<file path="config.mk">
export PLATFORM = asap7
export DESIGN_NAME = jzjpcc_mmio_uart
export DESIGN_NICKNAME = d
export VERILOG_FILES = /design/src/rtl/jzjpcc_uart_pkg.sv /design/src/rtl/jzjpcc_uart_fifo.sv /design/src/rtl/jzjpcc_mmio_uart.sv
export SDC_FILE = /design/constraint.sdc
export NUM_CORES = 1
export LEC_CHECK = 0
export BUFFER_PORTS_ARGS = -buffer_cell BUFx4_ASAP7_75t_R
export CAP_MARGIN = 0
export CORE_ASPECT_RATIO = 1.1
export CORE_UTILIZATION = 59
export CORNER = TC
export CTS_BUF_LIST = BUFx4_ASAP7_75t_R BUFx8_ASAP7_75t_R
export DETAILED_ROUTE_END_ITERATION = 7
export PLACE_DENSITY = 0.84
export SYNTH_ARGS = -nofsm -noshare
export SYNTH_HDL_FRONTEND = slang
export SYNTH_SLANG_ARGS = --single-unit
export TNS_END_PERCENT = 10
</file>
<file path="constraint.sdc">
# times in ps, capacitances in fF
create_clock -name clock -period 430 [get_ports clock]
set_clock_uncertainty 5 [all_clocks]
set_input_delay 64.5 -clock clock [delete_from_list [all_inputs] [get_ports clock]]
set_output_delay 64.5 -clock clock [all_outputs]
set_load 1 [all_outputs]
</file>
<file path="src/rtl/jzjpcc_uart_pkg.sv">
// Shared types and bit positions for the mmio UART.
// JZJPCC_UART_PARITY_EN adds the PARITY state to both FSMs (8E1 framing).
package jzjpcc_uart_pkg;

  typedef enum logic [2:0] {
    TX_IDLE,
    TX_START,
    TX_DATA,
`ifdef JZJPCC_UART_PARITY_EN
    TX_PARITY,
`endif
    TX_STOP
  } tx_state_e;

  typedef enum logic [2:0] {
    RX_IDLE,
    RX_START,
    RX_DATA,
`ifdef JZJPCC_UART_PARITY_EN
    RX_PARITY,
`endif
    RX_STOP
  } rx_state_e;

  localparam int unsigned RX_VALID_B   = 8;
  localparam int unsigned TX_FULL_B    = 9;
  localparam int unsigned TX_IDLE_B    = 10;
  localparam int unsigned TX_OVF_B     = 11;
  localparam int unsigned RX_OVR_B     = 12;
  localparam int unsigned FRAME_ERR_B  = 13;
  localparam int unsigned PARITY_ERR_B = 14;
  localparam int unsigned COUNT_LSB    = 16;

  localparam int unsigned TX_PUSH_TOG = 8;
  localparam int unsigned RX_ACK_TOG  = 0;
  localparam int unsigned CLR_ERR_TOG = 1;

endpackage

</file>
<file path="src/rtl/jzjpcc_uart_fifo.sv">
// Byte FIFO with show-ahead head; push while full is accepted only alongside a pop.
module jzjpcc_uart_fifo #(
  parameter int A_WIDTH = 2
) (
  input  logic               clock,
  input  logic               reset,
  input  logic               push,
  input  logic [7:0]         din,
  input  logic               pop,
  output logic [7:0]         dout,
  output logic               full,
  output logic               empty,
  output logic [A_WIDTH:0]   count
);

  localparam logic [A_WIDTH:0] DEPTH = (A_WIDTH+1)'(1 << A_WIDTH);

  logic [7:0]         mem_q [2**A_WIDTH];
  logic [A_WIDTH-1:0] wr_q, wr_d, rd_q, rd_d;
  logic [A_WIDTH:0]   cnt_q, cnt_d;
  logic               push_ok, pop_ok;

  assign full  = (cnt_q == DEPTH);
  assign empty = (cnt_q == '0);
  assign count = cnt_q;
  assign dout  = mem_q[rd_q];

  always_comb begin
    pop_ok  = pop & ~empty;
    push_ok = push & (~full | pop_ok);
    wr_d    = wr_q + A_WIDTH'(push_ok);
    rd_d    = rd_q + A_WIDTH'(pop_ok);
    cnt_d   = cnt_q + (A_WIDTH+1)'(push_ok) - (A_WIDTH+1)'(pop_ok);
  end

  always_ff @(posedge clock or negedge reset) begin
    if (!reset) begin
      wr_q  <= '0;
      rd_q  <= '0;
      cnt_q <= '0;
    end else begin
      wr_q  <= wr_d;
      rd_q  <= rd_d;
      cnt_q <= cnt_d;
    end
  end

  always_ff @(posedge clock) begin
    if (push_ok) mem_q[wr_q] <= din;
  end

endmodule

</file>
<file path="src/rtl/jzjpcc_mmio_uart.sv">
// Toggle-commanded mmio UART: TX FIFO + TX/RX framers. JZJPCC_UART_PARITY_EN selects 8E1.
// state  | meaning
// IDLE   | line idle / waiting (TX: FIFO empty, RX: falling edge)
// START  | start bit (RX: half-bit wait then glitch check)
// DATA   | 8 data bits, LSB first
// PARITY | even parity bit (parity builds only)
// STOP   | stop bit
module jzjpcc_mmio_uart
  import jzjpcc_uart_pkg::*;
#(
  parameter int CLOCKS_PER_BIT  = 434,
  parameter int TX_FIFO_A_WIDTH = 2
) (
  input  logic        clock,
  input  logic        reset,
  input  logic [31:0] txControl,
  input  logic [31:0] rxControl,
  output logic [31:0] uartStatus,
  output logic        uartTx,
  input  logic        uartRx
);

  localparam int CW = $clog2(CLOCKS_PER_BIT);
  localparam logic [CW-1:0] BIT_LAST  = CW'(CLOCKS_PER_BIT - 1);
  localparam logic [CW-1:0] HALF_LAST = CW'(CLOCKS_PER_BIT / 2 - 1);

  logic tx_tog_q, ack_tog_q, clr_tog_q;
  logic push_evt, ack_evt, clr_evt;
  logic fifo_full, fifo_empty, tx_pop;
  logic [7:0] fifo_head;
  logic [TX_FIFO_A_WIDTH:0] fifo_count;

  tx_state_e tx_state_q, tx_state_d;
  logic [CW-1:0] tx_cnt_q, tx_cnt_d;
  logic [2:0] tx_bit_q, tx_bit_d;
  logic [7:0] tx_sh_q, tx_sh_d;
  logic tx_q, tx_d, tx_end;

  rx_state_e rx_state_q, rx_state_d;
  logic [CW-1:0] rx_cnt_q, rx_cnt_d;
  logic [2:0] rx_bit_q, rx_bit_d;
  logic [7:0] rx_sh_q, rx_sh_d, rx_byte_q, rx_byte_d;
  logic rx_s1_q, rx_s2_q, rx_prev_q, rx_end, rx_half, rx_load, rx_ferr;
  logic rx_valid_q, rx_valid_d, ovf_q, ovf_d, ovr_q, ovr_d, fe_q, fe_d;
  logic [31:0] status_q, status_d;
`ifdef JZJPCC_UART_PARITY_EN
  logic tx_par_q, tx_par_d, rx_perr, pe_q, pe_d;
`endif
  logic unused_bits;

  assign unused_bits = ^{txControl[31:9], rxControl[31:2]};
  assign push_evt = txControl[TX_PUSH_TOG] ^ tx_tog_q;
  assign ack_evt  = rxControl[RX_ACK_TOG] ^ ack_tog_q;
  assign clr_evt  = rxControl[CLR_ERR_TOG] ^ clr_tog_q;
  assign tx_end   = (tx_cnt_q == BIT_LAST);
  assign rx_end   = (rx_cnt_q == BIT_LAST);
  assign rx_half  = (rx_cnt_q == HALF_LAST);
  assign uartTx     = tx_q;
  assign uartStatus = status_q;

  jzjpcc_uart_fifo #(.A_WIDTH(TX_FIFO_A_WIDTH)) u_fifo (
    .clock (clock),
    .reset (reset),
    .push  (push_evt),
    .din   (txControl[7:0]),
    .pop   (tx_pop),
    .dout  (fifo_head),
    .full  (fifo_full),
    .empty (fifo_empty),
    .count (fifo_count)
  );

  always_comb begin
    tx_state_d = tx_state_q;
    tx_cnt_d   = (tx_state_q == TX_IDLE || tx_end) ? '0 : tx_cnt_q + CW'(1);
    tx_bit_d   = tx_bit_q;
    tx_sh_d    = tx_sh_q;
    tx_pop     = 1'b0;
`ifdef JZJPCC_UART_PARITY_EN
    tx_par_d   = tx_par_q;
`endif
    case (tx_state_q)
      TX_IDLE: if (!fifo_empty) begin
        tx_pop     = 1'b1;
        tx_sh_d    = fifo_head;
        tx_state_d = TX_START;
      end
      TX_START: if (tx_end) begin
        tx_state_d = TX_DATA;
        tx_bit_d   = '0;
      end
      TX_DATA: if (tx_end) begin
        tx_sh_d  = {1'b0, tx_sh_q[7:1]};
        tx_bit_d = tx_bit_q + 3'd1;
`ifdef JZJPCC_UART_PARITY_EN
        if (tx_bit_q == 3'd7) tx_state_d = TX_PARITY;
      end
      TX_PARITY: if (tx_end) begin
        tx_state_d = TX_STOP;
`else
        if (tx_bit_q == 3'd7) tx_state_d = TX_STOP;
`endif
      end
      TX_STOP: if (tx_end) begin
        if (!fifo_empty) begin
          tx_pop     = 1'b1;
          tx_sh_d    = fifo_head;
          tx_state_d = TX_START;
        end else begin
          tx_state_d = TX_IDLE;
        end
      end
      default: tx_state_d = TX_IDLE;
    endcase
`ifdef JZJPCC_UART_PARITY_EN
    if (tx_pop) tx_par_d = ^fifo_head;
`endif
    // line level follows the state being entered so each bit lasts CLOCKS_PER_BIT cycles
    case (tx_state_d)
      TX_START:  tx_d = 1'b0;
      TX_DATA:   tx_d = tx_sh_d[0];
`ifdef JZJPCC_UART_PARITY_EN
      TX_PARITY: tx_d = tx_par_d;
`endif
      default:   tx_d = 1'b1;
    endcase
  end

  always_comb begin
    rx_state_d = rx_state_q;
    rx_cnt_d   = rx_cnt_q + CW'(1);
    rx_bit_d   = rx_bit_q;
    rx_sh_d    = rx_sh_q;
    rx_load    = 1'b0;
    rx_ferr    = 1'b0;
`ifdef JZJPCC_UART_PARITY_EN
    rx_perr    = 1'b0;
`endif
    case (rx_state_q)
      RX_IDLE: begin
        rx_cnt_d = '0;
        if (rx_prev_q && !rx_s2_q) rx_state_d = RX_START;
      end
      RX_START: if (rx_half) begin
        rx_cnt_d   = '0;
        rx_bit_d   = '0;
        rx_state_d = rx_s2_q ? RX_IDLE : RX_DATA;
      end
      RX_DATA: if (rx_end) begin
        rx_cnt_d = '0;
        rx_sh_d  = {rx_s2_q, rx_sh_q[7:1]};
        rx_bit_d = rx_bit_q + 3'd1;
`ifdef JZJPCC_UART_PARITY_EN
        if (rx_bit_q == 3'd7) rx_state_d = RX_PARITY;
      end
      RX_PARITY: if (rx_end) begin
        rx_cnt_d   = '0;
        rx_perr    = ^{rx_sh_q, rx_s2_q};
        rx_state_d = rx_perr ? RX_IDLE : RX_STOP;
`else
        if (rx_bit_q == 3'd7) rx_state_d = RX_STOP;
`endif
      end
      RX_STOP: if (rx_end) begin
        rx_state_d = RX_IDLE;
        rx_load    = rx_s2_q;
        rx_ferr    = ~rx_s2_q;
      end
      default: rx_state_d = RX_IDLE;
    endcase
  end

  always_comb begin
    rx_byte_d  = rx_load ? rx_sh_q : rx_byte_q;
    rx_valid_d = rx_load | (rx_valid_q & ~ack_evt);
    ovr_d      = (ovr_q & ~clr_evt) | (rx_load & rx_valid_q & ~ack_evt);
    ovf_d      = (ovf_q & ~clr_evt) | (push_evt & fifo_full & ~tx_pop);
    fe_d       = (fe_q & ~clr_evt) | rx_ferr;
    status_d   = '0;
    status_d[7:0]         = rx_byte_q;
    status_d[RX_VALID_B]  = rx_valid_q;
    status_d[TX_FULL_B]   = fifo_full;
    status_d[TX_IDLE_B]   = fifo_empty && (tx_state_q == TX_IDLE);
    status_d[TX_OVF_B]    = ovf_q;
    status_d[RX_OVR_B]    = ovr_q;
    status_d[FRAME_ERR_B] = fe_q;
`ifdef JZJPCC_UART_PARITY_EN
    pe_d = (pe_q & ~clr_evt) | rx_perr;
    status_d[PARITY_ERR_B] = pe_q;
`endif
    status_d[COUNT_LSB +: TX_FIFO_A_WIDTH+1] = fifo_count;
  end

  always_ff @(posedge clock or negedge reset) begin
    if (!reset) begin
      tx_tog_q   <= 1'b0;
      ack_tog_q  <= 1'b0;
      clr_tog_q  <= 1'b0;
      tx_state_q <= TX_IDLE;
      tx_cnt_q   <= '0;
      tx_bit_q   <= '0;
      tx_sh_q    <= '0;
      tx_q       <= 1'b1;
      rx_s1_q    <= 1'b1;
      rx_s2_q    <= 1'b1;
      rx_prev_q  <= 1'b1;
      rx_state_q <= RX_IDLE;
      rx_cnt_q   <= '0;
      rx_bit_q   <= '0;
      rx_sh_q    <= '0;
      rx_byte_q  <= '0;
      rx_valid_q <= 1'b0;
      ovf_q      <= 1'b0;
      ovr_q      <= 1'b0;
      fe_q       <= 1'b0;
      status_q   <= 32'h0000_0400;
`ifdef JZJPCC_UART_PARITY_EN
      tx_par_q   <= 1'b0;
      pe_q       <= 1'b0;
`endif
    end else begin
      tx_tog_q   <= txControl[TX_PUSH_TOG];
      ack_tog_q  <= rxControl[RX_ACK_TOG];
      clr_tog_q  <= rxControl[CLR_ERR_TOG];
      tx_state_q <= tx_state_d;
      tx_cnt_q   <= tx_cnt_d;
      tx_bit_q   <= tx_bit_d;
      tx_sh_q    <= tx_sh_d;
      tx_q       <= tx_d;
      rx_s1_q    <= uartRx;
      rx_s2_q    <= rx_s1_q;
      rx_prev_q  <= rx_s2_q;
      rx_state_q <= rx_state_d;
      rx_cnt_q   <= rx_cnt_d;
      rx_bit_q   <= rx_bit_d;
      rx_sh_q    <= rx_sh_d;
      rx_byte_q  <= rx_byte_d;
      rx_valid_q <= rx_valid_d;
      ovf_q      <= ovf_d;
      ovr_q      <= ovr_d;
      fe_q       <= fe_d;
      status_q   <= status_d;
`ifdef JZJPCC_UART_PARITY_EN
      tx_par_q   <= tx_par_d;
      pe_q       <= pe_d;
`endif
    end
  end

endmodule

</file>
==> results_dict.tcl, run 1 <==
set metrics [dict create \
    drt_iter0_markers 202 \
    hold_slack_ps 5.38 \
    core_sq_um 141 \
    die_area_sq_um 194 \
    synth_top_area_cell "DFFASRHQNx1" \
    grt_max_degree 74 \
    ys.warnings.count 1 \
    synth_fa_ha_area_share_pct 0.243 \
    placedCellCount 767 \
    drv_cap 0 \
    yosys.cell_types.count 40 \
    postSynth.asyncResetShare_pct 73.1 \
    syn_inst 577 \
    gr-total-overflow 0 \
    final_common_cell "INVx1" \
    start_util_pct 59.5 \
    cts.sinks 119 \
    postRouteAntennaNets 0 \
    port_buffers 31 \
    rsz0062_at_grt "no" \
    critical_path_class "register to register" \
    endpoint_kind "register" \
    synth_comb_area_leader "compound AO/OA/AOI/OAI gates" \
    power_density_nw_per_um2 12900 \
    max_stage_delay_ps 78 \
    synth_xor_area_share_pct 3.08 \
    diodes 0 \
    ff2ff_path_depth 6 \
    finalSetupViolCount 0 \
    cts-root-buf "BUFx4" \
    ys.flop_type "DFFASRHQNx1" \
    power_leakage_nw 68.7 \
    postCtsSetupRepairBufs 0 \
    final.period_utilization_pct 89.1 \
    drcViolationCount 0 \
    cts_buffers 17 \
    post-route-util_pct 68.5 \
    worstPathRequired_ps 492 \
    final_cell_mix "INVx1, DFFASRHQNx1, TIEHIx1, NAND2x1, BUFx4" \
    htreeDepth 4 \
    fin_area_sq_um 96.5 \
    clk_pin_slew_ps 14 \
    path_delay_family "simple AND/OR/NAND/NOR gates" \
    drv_slew 0 \
    fin_tns_setup_ps 0 \
    run_status "finished clean" \
    cp.depth 6 \
    layout.nets 766 \
    relSlewSlack_pct 29.8 \
    synth-seq-cells 119 \
    clock_latency_ps 77 \
    fmax_mhz 2610 \
    totalPowerFinal_mw 1.24 \
    synth_top_cell_area_share_pct 39.3 \
    fp.dieH_microns 14.5 \
    place_congestion 0.517 \
    synth_area_leaders "DFFASRHQNx1, DFFHQNx1, NAND2x1" \
    vdd_drop_max_mv 3.73 \
    yosys.area_share.simple_pct 18.7 \
    drive_gt1_share_pct 23.6 \
    cpMaxStageDelayCell "AND3x1" \
    cp_data_arrival_time_ps 445 \
    rows 46 \
    dp_hpwl_microns 985 \
    path_buf_inv 0 \
    final_cell_count_no_fill 803 \
    wl_per_cell_microns 1.70 \
    first_pass_iters 4 \
    setup_ws_ps 46.8 \
    worst_pin_slew_ps 225 \
    finalHoldViolCount 0 \
    place_area_sq_um 91.6 \
    viasPerCell 6.58 \
    ios 100 \
    vias 5282 \
    grt_use_total_pct 9.03 \
    syn2layout_area_growth_pct 15.0 \
    cts.path.max_buffers 2 \
    grt_first_pass_wirelength_mm 2.27 \
    grt_pass1_vias 4934 \
    dieWidth_microns 13.4 \
    drt_wl_total_mm 1.36 \
    synth_compound_area_share_pct 18.8 \
    path_cells "OR2x2 -> OR5x1 -> OAI21x1 -> AO21x2 -> AND3x1 -> OAI22x1" \
    cts_tree "built" \
    syn_area_sq_um 83.9 \
    cp_max_fo 14 \
    cp-start-kind "register" \
    hp-class "input pin to async pin" \
    avgSynthCellArea_sq_um 0.145 \
    synth_seq_area_share_pct 50.5 \
    dpl_worst_slack_ps 52.7 \
    min_period_ps 383 \
]
[per-layer routing]
layer,GRT usage (%),up-vias,wire length (microns)
M7,0,-,0
M6,0,0,0
M5,3.42,0,36
M4,2.45,40,100
M3,18.7,259,721
M2,19.7,2941,504
M1,-,2042,-
[area by class of cell]
type	count	area [sq um]
clock buffer	25	4.08
clock inverter	7	0.510
fill	682	44.4
inverter	94	4.11
multi-input combinational	323	34.3
sequential	119	42.3
tap	92	2.68
tie	102	4.46
timing repair buffer	41	4.04
[worst register-to-register path: cells and delay by family, from the launching register on]
kind               cells  stage delay [ps]
and+or+nand+nor        3              183
AOI/OAI and AO/OA      3              117
DFF                    1               70
[worst paths after layout]
check | startpoint | slack, ps | endpoint
worst max-delay path | tx_cnt_q[8] | 47 | u_fifo.mem_q[2][1]
worst min-delay path | reset | 5 | uartStatus[1]
worst max register to register | tx_cnt_q[8] | 47 | u_fifo.mem_q[2][1]
worst min register to register | rx_byte_q[0] | 42 | uartStatus[0]
max in group asynchronous | reset | 295 | uartStatus[10]
min in group clock | uartRx | 7 | rx_s1_q
[kinds of logic (layout without fill, tap and decap cells)]
group	Yosys count	in the layout
simple gates	171	171
compound gates	135	135
buf+inv	133	167
flops	119	119
xor+xnor	16	16
other cells	2	102
fa+ha+maj	1	1
[synth_stat cells (2+ instances only)]
| library cell | count |
|---|---|
| OR2x2 | 10 |
| OR5x1 | 4 |
| DFFHQNx1 | 32 |
| INVx1 | 94 |
| AND4x1 | 5 |
| XNOR2x2 | 10 |
| BUFx2 | 31 |
| OAI22x1 | 27 |
| NOR2x1 | 4 |
| AO22x1 | 2 |
| OA21x2 | 29 |
| AO221x1 | 5 |
| NAND2x2 | 3 |
| XOR2x2 | 5 |
| BUFx6f | 2 |
| AO21x1 | 32 |
| OR4x1 | 9 |
| AOI211x1 | 3 |
| DFFASRHQNx1 | 87 |
| BUFx3 | 6 |
| NAND2x1 | 64 |
| NOR3x1 | 2 |
| OA211x2 | 17 |
| AND2x2 | 17 |
| AOI21x1 | 6 |
| OR3x1 | 21 |
| AND3x1 | 30 |
| OAI21x1 | 8 |
[what timing repair did]
item / 4_1_cts / 5_1_grt
hold buffers: 4 / 0
endpoints found under the hold margin: 4 / 0
gates resized for setup: 0 / 0
[registers in the layout, indices dropped and copies added, names as in the netlist, 8 cells and up]
name          count
u_fifo.mem_q     32
uartStatus       17
rx_cnt_q          9
tx_cnt_q          9
rx_byte_q         8
rx_sh_q           8
tx_sh_q           8
[power by group]
group	switching (mW)	leakage, nW	internal [mW]	total, mW
logic	0.216	41.8	0.201	0.418
registers	0.0979	20.9	0.419	0.517
clock network	0.124	6.03	0.186	0.310
No activity file was read; power rests on OpenSTA's default activity.
==> inputs of run 2 (changes only) <==
--- a/config.mk
+++ b/config.mk
@@ -7,8 +7,10 @@
 export LEC_CHECK = 0
 export BUFFER_PORTS_ARGS = -buffer_cell BUFx4_ASAP7_75t_R
 export CAP_MARGIN = 0
+export CELL_PAD_IN_SITES_DETAIL_PLACEMENT = 1
+export CELL_PAD_IN_SITES_GLOBAL_PLACEMENT = 2
 export CORE_ASPECT_RATIO = 1.1
-export CORE_UTILIZATION = 59
+export CORE_UTILIZATION = 40
 export CORNER = TC
 export CTS_BUF_LIST = BUFx4_ASAP7_75t_R BUFx8_ASAP7_75t_R
 export DETAILED_ROUTE_END_ITERATION = 7
==> run 2 against run 1 <==
  * Non-clock buffer count grew 2
  * Via count shrank 2.4%
  * First-iteration DRC count shrank 25%
  * Core utilization shrank 21 points
  * Critical path depth is the same
  * Setup slack lost 9.4 ps
  * Final cell count grew 2.5%
  * Critical path type unchanged
  * Largest power group unchanged
==> results_dict.tcl, run 2 (synthesized netlist as in run 1, its figures left out) <==
set metrics [dict create \
    final.period_utilization_pct 91.3 \
    run_status "finished clean" \
    largest-register "u_fifo.mem_q" \
    port_buffers 31 \
    rsz0062_at_grt "no" \
    wl_m3_microns 768 \
    drv_cap 0 \
    place_congestion 0.535 \
    nFillCells 1314 \
    layout.nets 768 \
    internal_power_uw 776 \
    multiInputGateArea_sq_um 34.3 \
    clock_latency_ps 78 \
    die_area_sq_um 272 \
    fin_tns_setup_ps 0 \
    drv_slew 0 \
    cp_max_fo 14 \
    cp_data_arrival_time_ps 453 \
    relSlewSlack_pct 48.6 \
    endpoint_kind "register" \
    finalHoldViolCount 0 \
    dieWidth_microns 15.8 \
    critical_path_class "register to register" \
    cts_resized 0 \
    post-route-util_pct 47.3 \
    clk_pin_slew_ps 16 \
    combPwrFrac_pct 35.1 \
    cts.sinks 119 \
    finalSetupViolCount 0 \
    syn2layout_area_growth_pct 15.2 \
    rows 55 \
    drt_iter0_markers 152 \
    diodes 0 \
    area.sequential_sq_um 42.3 \
    postRouteAntennaNets 0 \
    final_cell_count_no_fill 823 \
    max_stage_delay_ps 80 \
    pwr-share-clk_pct 23.3 \
    cts-root-buf "BUFx4" \
    worstPathRequired_ps 491 \
    cpMaxStageDelayCell "AND3x1" \
    cp-start-kind "register" \
    fp.dieH_microns 17.2 \
    grt_first_pass_wirelength_mm 2.42 \
    core_sq_um 204 \
    cts_tree "built" \
    vias 5153 \
    grt_max_degree 68 \
    final_common_cell "INVx1" \
    dr_wl_m4_microns 81 \
    first_pass_iters 4 \
    start_util_pct 41.0 \
    drive_gt1_share_pct 23.8 \
    vdd_drop_max_mv 3.36 \
    power_leakage_nw 68.1 \
    wl_per_cell_microns 1.79 \
    viasPerCell 6.26 \
    fmax_mhz 2550 \
    wl_m2_microns 586 \
    cts.path.max_buffers 2 \
    ios 100 \
    grt_pass1_vias 4988 \
    largest_reg_flops 32 \
    final_cell_mix "INVx1, DFFASRHQNx1, TIEHIx1, NAND2x1, BUFx4" \
    hp-class "input pin to register" \
    min_path_cells 2 \
    path_cells "OR2x2 -> OR5x1 -> OAI21x1 -> AO21x2 -> AND3x1 -> OAI22x1" \
    placedCellCount 786 \
    postCtsSetupRepairBufs 0 \
    ff2ff_path_depth 6 \
    drcViolationCount 0 \
    cts_buffers 17 \
    swShare_pct 36.3 \
    grt_use_total_pct 6.84 \
    drt_wl_total_mm 1.47 \
    switching_power_uw 442 \
    power_density_nw_per_um2 12600 \
    gr-total-overflow 0 \
    worst_pin_slew_ps 165 \
    power_frac_seq_pct 41.6 \
    min_period_ps 393 \
    dp_hpwl_mm 1.07 \
    htreeDepth 4 \
]
==> run 2: changes by cell type in the layout (fill, tap and decap cells not counted) <==
cell | before | now
BUFx4 | 35 | 36
INVx4 | 2 | 0
BUFx8 | 21 | 16
INVx5 | 0 | 1
INVx3 | 3 | 6
BUFx3 | 5 | 6
BUFx2 | 4 | 5
INVx2 | 2 | 4
==> run 2: area by class of cell <==
class / instances / share of cell area [%]
tie: 102 / 4.62
multi-input combinational: 323 / 35.5
sequential: 119 / 43.8
clock inverter: 11 / 0.800
inverter: 94 / 4.25
clock buffer: 21 / 3.42
tap: 110 / 3.32
timing repair buffer: 43 / 4.34
==> run 2: metrics by stage <==
stage / setup WS [ps] / hold slack [ps] / total power, mW / area, sq um
after floorplan: 72.1 / 32.8 / 0.885 / 88.2
after global placement: 50.7 / 42.0 / 0.934 / 92.2
after detailed placement: 49.1 / 44.8 / 0.943 / 92.2
after CTS: 38.5 / 2.54 / 1.22 / 96.6
after global routing: 27.3 / 2.70 / 1.27 / 96.7
final: 37.3 / 8.24 / 1.22 / 96.7
==> run 2: path summary, 6_finish.rpt <==
kind	startpoint	to	slack, ps
min reg2reg	rx_byte_q[0]	uartStatus[0]	43
min	rxControl[1]	clr_tog_q	8
min in group asynchronous	reset	uartStatus[1]	14
max in group asynchronous	reset	rx_byte_q[5]	295
max	tx_cnt_q[8]	u_fifo.mem_q[2][7]	37
max reg2reg	tx_cnt_q[8]	u_fifo.mem_q[2][7]	37
==> run 2: per-layer routing <==
| metal | part of all wire (%) | global-route usage (%) |
|---|---|---|
| M7 | 0 | 0 |
| M3 | 52 | 14.0 |
| M6 | 0 | 0 |
| M5 | 2.4 | 2.13 |
| M2 | 40 | 15.1 |
| M4 | 5.5 | 2.29 |
==> run 2: power by group through the flow <==
stage / Sequential (mW) / Combinational (mW) / Clock, mW
after global placement: 0.513 / 0.420 / 0
final: 0.507 / 0.427 / 0.284
after CTS: 0.508 / 0.429 / 0.287
after detailed placement: 0.515 / 0.427 / 0
after global routing: 0.515 / 0.452 / 0.299
after floorplan: 0.491 / 0.394 / 0
==> run 2: critical path: cells and delay by family (launching register included) <==
kind	cells	cell delay, ps
AND/OR/NAND/NOR	3	182
AO/OA/AOI/OAI	3	115
flip-flops	1	72
==> run 2: repair_timing <==
item / in CTS / in global routing
endpoints found under the setup margin: 0 / 0
endpoints found under the hold margin: 4 / 1
hold buffers: 4 / 1
==> inputs of run 3 (changes only) <==
--- a/config.mk
+++ b/config.mk
@@ -5,11 +5,11 @@
 export SDC_FILE = /design/constraint.sdc
 export NUM_CORES = 1
 export LEC_CHECK = 0
+export ABC_AREA = 1
 export BUFFER_PORTS_ARGS = -buffer_cell BUFx4_ASAP7_75t_R
 export CAP_MARGIN = 0
 export CELL_PAD_IN_SITES_DETAIL_PLACEMENT = 1
 export CELL_PAD_IN_SITES_GLOBAL_PLACEMENT = 2
-export CORE_ASPECT_RATIO = 1.1
 export CORE_UTILIZATION = 40
 export CORNER = TC
 export CTS_BUF_LIST = BUFx4_ASAP7_75t_R BUFx8_ASAP7_75t_R
==> run 3 against run 2 <==
  * Die area up 8.1%
  * Cell area up 8.3%
  * Largest power group is now combinational cells
  * Critical path type unchanged
  * Power down 8.4%
  * Wire length up 7.3%
  * Sequential power down 23%
  * Clock power up 9.9%
  * Global-route usage about the same
==> results_dict.tcl, run 3 <==
set metrics [dict create \
    run_status "finished clean" \
    ys.flop_type "DFFASRHQNx1" \
    synth_top_area_cell "DFFASRHQNx1" \
    post-synth-top-count-cell "INVx1" \
    gr-usage-m3_pct 14.2 \
    layout.nets 842 \
    postRouteAntennaNets 0 \
    grt_use_total_pct 6.81 \
    grt_use_m4_pct 1.90 \
    drv_cap 0 \
    rows 55 \
    ios 100 \
    postCtsSetupRepairBufs 0 \
    dieWidth_microns 17.1 \
    drv_slew 0 \
    clk_pin_slew_ps 16 \
    htreeDepth 4 \
    final_common_cell "INVx1" \
    drive_gt1_share_pct 19.3 \
    totalPowerFinal_mw 1.12 \
    start_util_pct 41.0 \
    place_congestion 0.546 \
    ys.warnings.count 1 \
    grt_max_degree 63 \
    core_sq_um 224 \
    endpoint_kind "register" \
    vdd_drop_max_mv 2.92 \
    finalSetupViolCount 0 \
    synth_area_leaders "DFFASRHQNx1, DFFHQNx1, OAI21x1" \
    fin_tns_setup_ps 0 \
    syn_inst 651 \
    cts_tree "built" \
    gr-total-overflow 0 \
    fmax_mhz 2790 \
    cpMaxStageDelayCell "DFFASRHQNx1" \
    postSynth.asyncResetShare_pct 73.1 \
    cp-start-kind "register" \
    wl_per_cell_microns 1.76 \
    drt_iter0_markers 96 \
    relSlewSlack_pct 31.9 \
    hp-class "input pin to async pin" \
    grt_first_pass_wirelength_mm 2.65 \
    min_period_ps 358 \
    fp.dieH_microns 17.1 \
    worstPathRequired_ps 482 \
    syn_area_sq_um 91.7 \
    die_area_sq_um 294 \
    final.period_utilization_pct 83.3 \
    drcViolationCount 0 \
    synth_common_cells "INVx1, DFFASRHQNx1, NAND2x1, OAI21x1, NOR2x1" \
    ff2ff_path_depth 10 \
    power_leakage_nw 76.0 \
    power_density_nw_per_um2 10700 \
    cts.sinks 119 \
    cts_buffers 17 \
    critical_path_class "register to register" \
    viasPerCell 6.18 \
    worst_pin_slew_ps 218 \
    cts-root-buf "BUFx4" \
    nFillCells 1446 \
    synth-seq-cells 119 \
    grt_pass1_vias 5604 \
    vias 5541 \
    rsz0062_at_grt "no" \
    cts_hold_buf 4 \
    cp_max_fo 5 \
    cts.path.max_buffers 2 \
    final_cell_mix "INVx1, DFFASRHQNx1, TIEHIx1, NAND2x1, OAI21x1" \
    clock_latency_ps 78 \
    dp_hpwl_mm 1.15 \
    finalHoldViolCount 0 \
    path_cells "INVx4 -> NAND2x2 -> NOR2x1 -> INVx2 -> OAI21x1 -> NAND2x1 -> XOR2x2 -> NOR2x1 -> FAx1 -> INVx1" \
    diodes 0 \
    largest_reg_flops 32 \
    port_buffers 31 \
    yosys.cell_types.count 41 \
    synth_top_cell_area_share_pct 36.0 \
    use_m2_pct 15.0 \
    crit_top_cell "NOR2x1" \
    synth_seq_area_share_pct 46.2 \
    avgSynthCellArea_sq_um 0.141 \
    max_stage_delay_ps 81 \
    busiest_layer "M2" \
    drt_wl_total_mm 1.58 \
    cp_data_arrival_time_ps 411 \
    first_pass_iters 4 \
    cts_resized 0 \
    largest-register "u_fifo.mem_q" \
    syn2layout_area_growth_pct 14.2 \
]
-- run 3: final timing paths --
check                       startpoint         endpoint  slack, ps
min reg2reg                      ovr_q   uartStatus[12]         42
max reg2reg                tx_cnt_q[0]  u_fifo.count[1]         72
max in group asynchronous        reset            ovr_q        289
max                        tx_cnt_q[0]  u_fifo.count[1]         72
min in group clock              uartRx          rx_s1_q          6
min                              reset      rx_cnt_q[2]          5
-- run 3: final cells by class --
class | count | area, sq um | share of cell area (%)
tap | 110 | 3.21 | 3.06
clock buffer | 20 | 3.43 | 3.27
tie | 102 | 4.46 | 4.26
sequential | 119 | 42.3 | 40.4
clock inverter | 12 | 1.34 | 1.28
multi-input combinational | 366 | 40.2 | 38.4
timing repair buffer | 40 | 3.95 | 3.77
inverter | 128 | 5.80 | 5.54
-- run 3: metal layers --
layer / wire, microns / vias up / part of all wire [%]
M1: - / 2192 / -
M2: 649 / 3156 / 41
M3: 817 / 160 / 52
M4: 78 / 33 / 4.9
M5: 32 / 0 / 2.0
M6: 0 / 0 / 0
M7: 0 / - / 0
-- run 3: through the flow --
step | util, % | instances | hold WS [ps] | area [sq um] | worst slack (ps)
5_1_grt | 46.8 | 897 | 1.54 | 105 | 52.1
3_5_place_dp | 44.5 | 861 | 42.5 | 99.6 | 70.8
3_3_place_gp | 44.5 | 861 | 42.7 | 99.6 | 74.2
4_1_cts | 46.8 | 897 | 3.51 | 105 | 69.9
2_1_floorplan | - | 751 | 32.8 | 96.1 | 99.9
6_report | 46.8 | 897 | 4.52 | 105 | 71.6
-- run 3: worst max-delay path: cells and delay by family, from the launching register on --
| family | cells | cell delay [ps] |
|---|---|---|
| compound gates | 1 | 33 |
| xor+xnor | 1 | 44 |
| fa+ha+maj | 1 | 47 |
| buf+inv | 3 | 49 |
| flops | 1 | 81 |
| simple gates | 4 | 79 |
-- run 3: kinds of logic (layout without fill, tap and decap cells) --
family,after synthesis,after routing,share of synthesized area [%]
other cells,2,102,0.0954
fa+ha+maj,1,1,0.223
flops,119,119,46.2
xor+xnor,13,13,2.27
compound gates,152,152,18.0
simple gates,200,200,23.4
buf+inv,164,200,9.91
-- run 3: report_power, final --
group	internal, mW	switching [mW]	total (mW)
Clock	0.167	0.145	0.312
Combinational	0.145	0.267	0.412
Sequential	0.355	0.0365	0.391
